File: src/rtl/rfile_sb.sv
// Register file with per-register busy scoreboard, two read ports and one write port.
// Reads are combinational with a same-cycle writeback bypass; writes and busy bits update on the Clk edge.
// Stall is raised combinationally on RAW/WAW hazards; an issue is not accepted while Stall is high.
module rfile_sb #(
    parameter int DATA_W   = 32,
    parameter int ADDR_W   = 5,
    parameter int ZERO_REG = 1
) (
    input  logic              Clk,
    input  logic              Rst,
    input  logic              Run,
    input  logic [ADDR_W-1:0] Rs,
    input  logic [ADDR_W-1:0] Rt,
    input  logic              ReadEnA,
    input  logic              ReadEnB,
    output logic [DATA_W-1:0] busA,
    output logic [DATA_W-1:0] busB,
    input  logic              RegWr,
    input  logic [ADDR_W-1:0] Rw,
    input  logic [DATA_W-1:0] busW,
    input  logic              Issue,
    input  logic [ADDR_W-1:0] IssueRd,
    output logic              Stall,
    output logic [ADDR_W:0]   PendCnt
);

    localparam int DEPTH = 1 << ADDR_W;
    localparam bit ZR    = (ZERO_REG != 0);

    logic [DATA_W-1:0] mem [DEPTH];
    logic [DEPTH-1:0]  busy;
    logic [DEPTH-1:0]  busy_nxt;

    logic wb_fire;
    logic is_fire;
    logic haz_a;
    logic haz_b;
    logic haz_i;
    logic is_sets;
    logic wb_clears;

    // Writeback qualification; register 0 is never written when hard-wired to zero
    assign wb_fire = Run & RegWr & ~(ZR & (Rw == '0));

    // Read ports: zero register first, then bypass from the writeback bus, then storage
    always_comb begin
        busA = mem[Rs];
        if (wb_fire && (Rw == Rs)) busA = busW;
        if (ZR && (Rs == '0))      busA = '0;
        busB = mem[Rt];
        if (wb_fire && (Rw == Rt)) busB = busW;
        if (ZR && (Rt == '0))      busB = '0;
    end

    // Hazard detection; a busy bit being cleared by this cycle's writeback is masked
    always_comb begin
        haz_a = busy[Rs]      & ~(wb_fire & (Rw == Rs));
        haz_b = busy[Rt]      & ~(wb_fire & (Rw == Rt));
        haz_i = busy[IssueRd] & ~(wb_fire & (Rw == IssueRd));
        Stall = Run & ((ReadEnA & haz_a) | (ReadEnB & haz_b) | (Issue & haz_i));
    end

    // Issue acceptance and the per-cycle pending-count contributions
    always_comb begin
        is_fire   = Run & Issue & ~Stall & ~(ZR & (IssueRd == '0));
        is_sets   = is_fire & (~busy[IssueRd] | (wb_fire & (Rw == IssueRd)));
        wb_clears = wb_fire & busy[Rw];
    end

    // Next busy vector: writeback clears, issue sets, set wins on the same register
    always_comb begin
        busy_nxt = busy;
        if (wb_fire) busy_nxt[Rw]      = 1'b0;
        if (is_fire) busy_nxt[IssueRd] = 1'b1;
    end

    // Storage, scoreboard and pending counter; asynchronous reset clears everything
    always_ff @(posedge Clk or posedge Rst) begin
        if (Rst) begin
            for (int i = 0; i < DEPTH; i++) mem[i] <= '0;
            busy    <= '0;
            PendCnt <= '0;
        end else begin
            if (wb_fire) mem[Rw] <= busW;
            busy    <= busy_nxt;
            PendCnt <= PendCnt + {{ADDR_W{1'b0}}, is_sets} - {{ADDR_W{1'b0}}, wb_clears};
        end
    end

endmodule

File: config.mk
export PLATFORM = asap7
export DESIGN_NAME = rfile_sb
export DESIGN_NICKNAME = d
export VERILOG_FILES = /design/src/rtl/rfile_sb.sv
export SDC_FILE = /design/constraint.sdc
export NUM_CORES = 2
export LEC_CHECK = 0
export ABC_AREA = 1
export BUFFER_PORTS_ARGS = -buffer_cell BUFx2_ASAP7_75t_R
export CAP_MARGIN = 20
export CELL_PAD_IN_SITES_DETAIL_PLACEMENT = 2
export CELL_PAD_IN_SITES_GLOBAL_PLACEMENT = 2
export CORE_MARGIN = 2.5
export CORE_UTILIZATION = 43
export CORNER = TC
export DETAILED_ROUTE_END_ITERATION = 10
export PLACE_DENSITY = 0.81
export SLEW_MARGIN = 20
export SYNTH_ARGS = -nofsm -noshare
export SYNTH_HDL_FRONTEND = slang
export SYNTH_SLANG_ARGS = --single-unit
export TNS_END_PERCENT = 20
File: constraint.sdc
# times in ps, capacitances in fF
create_clock -name Clk -period 4550 [get_ports Clk]
set_clock_uncertainty 15 [all_clocks]
set_input_delay 1137.5 -clock Clk [delete_from_list [all_inputs] [get_ports Clk]]
set_output_delay 1137.5 -clock Clk [all_outputs]
set_load 2 [all_outputs]
Yosys cells after proc, flatten, opt, wreduce, memory -nomap -nowiden --
Cells that the tools add are included.
Operators by class: add/subtract/negate cells 2, $lt $le $gt $ge 10, eq/ne operators 3, multiplexer cells 27, bitwise gates (word level) 33, reductions and logical operators 9
Operators with widths (count):
- $bwmux W1024 | 1
- $mux W32 | 11
- $bmux W32 S5 | 2
- $demux W32 S5 | 1
- $and A32 B32 Y32 | 1
- $not A32 Y32 | 1
- $or A32 B32 Y32 | 1
- $lt A5 B6 Y1 const B | 4
- $bmux W1 S5 | 4
- $logic_not A5 Y1 | 4
- $ge A6 B6 Y1 const B | 3
- $not A5 Y6 | 3
- $and A1 B1 Y1 | 17
- $eq A5 B5 Y1 | 3
- $demux W1 S5 | 2
- $ge A5 B1 Y1 const B | 2
- $not A1 Y1 | 7
- $add A6 B1 Y6 | 1
- $lt A6 B1 Y1 const B | 1
- $mux W1 | 6
- $sub A6 B1 Y6 | 1
- $logic_and A1 B1 Y1 | 5
- $or A1 B1 Y1 | 3
Storage, ports and cells: bits in registers 1062, bits of input ports 59, output and inout bits 71, word-level logic and storage cells 118

Longest topological paths before layout --
depth after elaboration 16, mapped depth 17, mapped depth without buffers 15

Least setup slack after synthesis --
Ideal clock, no wire load.
kind input-to-output, start input port Rt[0], end output port busB[30], arrival 1404.5 ps, required time 3397.5 ps, setup slack 1993.0 ps, stages on the path 10, path buffers 5, cells stage by stage BUFx6f -> INVx3 -> BUFx3 -> BUFx3 -> BUFx2 -> BUFx2 -> AO21x1 -> AOI221x1 -> OR3x1 -> AO22x1
Between the ends: longest elaborated chain between the ends 6, elaborated cells between the ends (all ways) 9, classes of those cells eq/ne: 1; mux: 5; bitwise: 1; reduce/logical: 2
RTL lines:
- start: declaration | RTL line 13 | input logic [ADDR_W-1:0] Rt,
- $not A5 Y6 (not written as such) | RTL line 50 | busB = mem[Rt];
- $bmux W32 S5 | RTL line 50
- $mux W32 (not written as such) (2 in a row) | RTL line 50
- $mux W32 | RTL line 51 | if (wb_fire && (Rw == Rt)) busB = busW;
- $mux W32 * | RTL line 52 | if (ZR && (Rt == '0)) busB = '0;
- end: declaration | RTL line 17 | output logic [DATA_W-1:0] busB,
Every way passes the cells marked *; elsewhere a longest branch is shown, timed or not. The select of a mux whose other input is x is not followed.

Final worst setup path --
start input port Rs[0], end output port busA[27]
Between the ends: longest elaborated chain between the ends 6, elaborated cells between the ends (all ways) 9, classes of those cells eq/ne: 1; mux: 5; bitwise: 1; reduce/logical: 2
RTL lines:
- start: declaration | RTL line 12 | input logic [ADDR_W-1:0] Rs,
- $not A5 Y6 (not written as such) | RTL line 47 | busA = mem[Rs];
- $bmux W32 S5 | RTL line 47
- $mux W32 (not written as such) (2 in a row) | RTL line 47
- $mux W32 | RTL line 48 | if (wb_fire && (Rw == Rs)) busA = busW;
- $mux W32 * | RTL line 49 | if (ZR && (Rs == '0)) busA = '0;
- end: declaration | RTL line 16 | output logic [DATA_W-1:0] busA,
Marked as above.

==> qor.csv <==
metric,value,unit
worstHoldStart,busy[28],
detail_route.wl_per_cell,4.501,um
postCtsSetupRepairBufs,0,
rows,171,
max_freq,330.7,MHz
hpwl,20.47,mm
crit_arrival,1871,ps
wirelength,36.23,mm
critPathMaxStageDelay,97,ps
synth_comb_area_leader,compound AO/OA/AOI/OAI gates,
status,"complete, but fails checks",
crit_fanout,53,
clk_latency,104,ps
synthCells,6939,
gp_congestion,0.5913,
cp.buffers_inverters,6,
drtIter0Drc,2470,
num-nets-final,7632,
clkSinkCount,1029,
ant_nets,0,
async_reset_ff_share,100.0,%
htreeDepth,2,
crit_type,in2out,
syn_area_per_cell,0.1340,um2
p_leak,643.2,nW
yosys.area_share.adder,0.02196,%
critPathSlowestCell,NOR2x2,
ctsHoldBuffers,0,
violations,slew limit,
initial_core_util,43.35,%
setup_violations,0,
r2r-start,busy[6],
fin_crit_sh,66.45,%
synth_compound_area_share,35.50,%
fp.dieArea,2652,um2
coreArea,2144,um2
die_x,51.49,um
drcViolationCount,0,
tightest_slew,395.4,ps
tritoncts,built,
portBuffers,129,
seqCellArea,390.1,um2
ctsResizeCount,0,
grt_max_degree,119,
crit_chain,BUFx8 > BUFx3 > INVx11 > NOR2x2 > BUFx6f > BUFx24 > AO221x1 > OA21x2 > OA21x2 > AO21x1 > OA22x2 > AO21x1 > BUFx2,
cts_buffers,61,
diodes,0,
finalPower,0.8431,mW
worstPathRequired,3398,ps
cts_root_buffer,BUFx16f,
dr.pass1.iters,4,
period_needed,3024,ps
io_pins,130,
drive_gt1_share,14.09,%
max_cap_violations,0,
drv_slew,102,
path_clk_slew,15,ps
grt_pass1_wl,49.58,mm
syn_to_final_growth,6.841,%
fillers,13550,
route.vias.total,78710,
synth.distinct_cells,44,
ir_drop,0.0004483,V
yosys.area_share.simple,13.83,%
p_per_area,849.0,nW/um2
ys.flop_type,DFFASRHQNx1,
synth_xor_area_share,0.4376,%
cp_top_family,buffers and inverters,
synth_seq_cells,1029,
endpoint_kind,output port,
synthesis.area,929.5,um2
synth-warning-count,1,
cp-start-kind,primary input,
grt_pass1_vias,68400,
die_h,51.49,um
yosysSeqAreaShare,41.97,%
hold_class,reg2reg,
grt_overflow_total,0,
clk_path_buf_depth,3,
grt.total_usage,15.69,%
rsz0062_at_grt,no,
multi_input_area,462.7,um2
setup_tns,0,ps
hold_violations,0,
vias_per_cell,9.778,
slew-limit-headroom,-23.57,%
setup.worst_path.start,Rs[0],
kinds of logic after synthesis:
kind of cell | count (synthesis)
other | 1
DFF | 1029
adders and majority gates | 1
AOI/OAI and AO/OA | 3220
xor gates and xnor gates | 25
and+or+nand+nor | 1452
buffers and inverters | 1211
path summary, 6_finish.rpt:
kind,end,slack [ps],cells after the start
worst max-delay path,busA[27],1526,13
worst min-delay path,busy[28],48,1
worst max register to register,PendCnt[4],4060,14
worst min register to register,busy[28],48,1
max in group asynchronous,mem[451],2987,6
min in group asynchronous,mem[370],1037,2
state kept, by name (all words and copies together), names as in the netlist:
signal / flops
PendCnt: 6
mem: 992
busy: 31
routing by layer:
layer	wire, um	track usage [%]
M5	1011	2.794
M3	18170	33.74
M2	11780	35.33
M7	0	0
M6	10	0
M4	5249	4.219
where the power goes:
group | switching (mW) | internal [mW] | total (mW)
clock | 0.104 | 0.158 | 0.262
combinational | 0.117 | 0.109 | 0.226
sequential | 0.0504 | 0.305 | 0.355
layout make-up:
| type | instances | area share (%) |
|---|---|---|
| multi-input combinational | 4698 | 46.60 |
| sequential | 1029 | 39.28 |
| tie | 1029 | 4.532 |
| clock buffer | 102 | 3.273 |
| timing repair buffer | 272 | 2.748 |
| inverter | 481 | 2.204 |
| tap | 428 | 1.257 |
| clock inverter | 10 | 0.1101 |
Yosys cell counts (3+ instances only):
master | instances | area, um2
AO32x1 | 88 | 10.26
NOR2x1 | 874 | 76.46
XOR2x2 | 13 | 2.085
AO221x1 | 207 | 30.18
OA22x2 | 9 | 1.312
OAI22x1 | 29 | 4.228
INVx1 | 469 | 20.51
OR3x1 | 118 | 10.32
AO21x1 | 1841 | 161.1
AOI221x1 | 58 | 11.84
NOR2x2 | 11 | 1.604
NAND3x1 | 5 | 0.8019
XOR2x1 | 3 | 0.5249
NAND2x1 | 124 | 10.85
XNOR2x2 | 8 | 1.283
BUFx3 | 34 | 2.974
DFFASRHQNx1 | 1029 | 390.1
AND2x2 | 43 | 3.762
INVx3 | 3 | 0.2187
OA21x2 | 450 | 45.93
BUFx4f | 6 | 0.6998
AOI211x1 | 11 | 1.925
AOI22x1 | 28 | 4.082
AND3x1 | 265 | 23.18
BUFx6f | 13 | 1.895
AND4x1 | 4 | 0.4082
AOI21x1 | 208 | 24.26
OA211x2 | 130 | 15.16
OAI21x1 | 96 | 11.20
AO22x1 | 65 | 8.529
BUFx2 | 675 | 49.21
INVx2 | 7 | 0.4082
through the flow:
stage / std cells / setup slack, ps / cell area [um2] / hold slack (ps) / util, %
floorplan: 7967 / 505.4 / 974.5 / 44.87 / -
global placement: 7927 / 1612 / 955.9 / 48.47 / 44.58
detailed placement: 7927 / 1609 / 955.9 / 48.29 / 44.58
CTS: 8039 / 1611 / 989.5 / 48.08 / 46.15
global route: 8049 / 1540 / 993.1 / 49.74 / 46.32
finish: 8049 / 1526 / 993.1 / 47.82 / 46.32
cell usage in the layout (no fill, tap or decap), types with 88 or more instances in the layout:
master and count:
OR3x1 118, AND3x1 265, OA21x2 450, TIEHIx1 1029, AOI21x1 208, BUFx3 97, DFFASRHQNx1 1029, NAND2x1 124
AO221x1 207, AO32x1 88, OAI21x1 96, OA211x2 130, NOR2x1 874, AO21x1 1841, BUFx2 137, INVx1 461
Note: power is estimated with default switching activity, not from simulation.
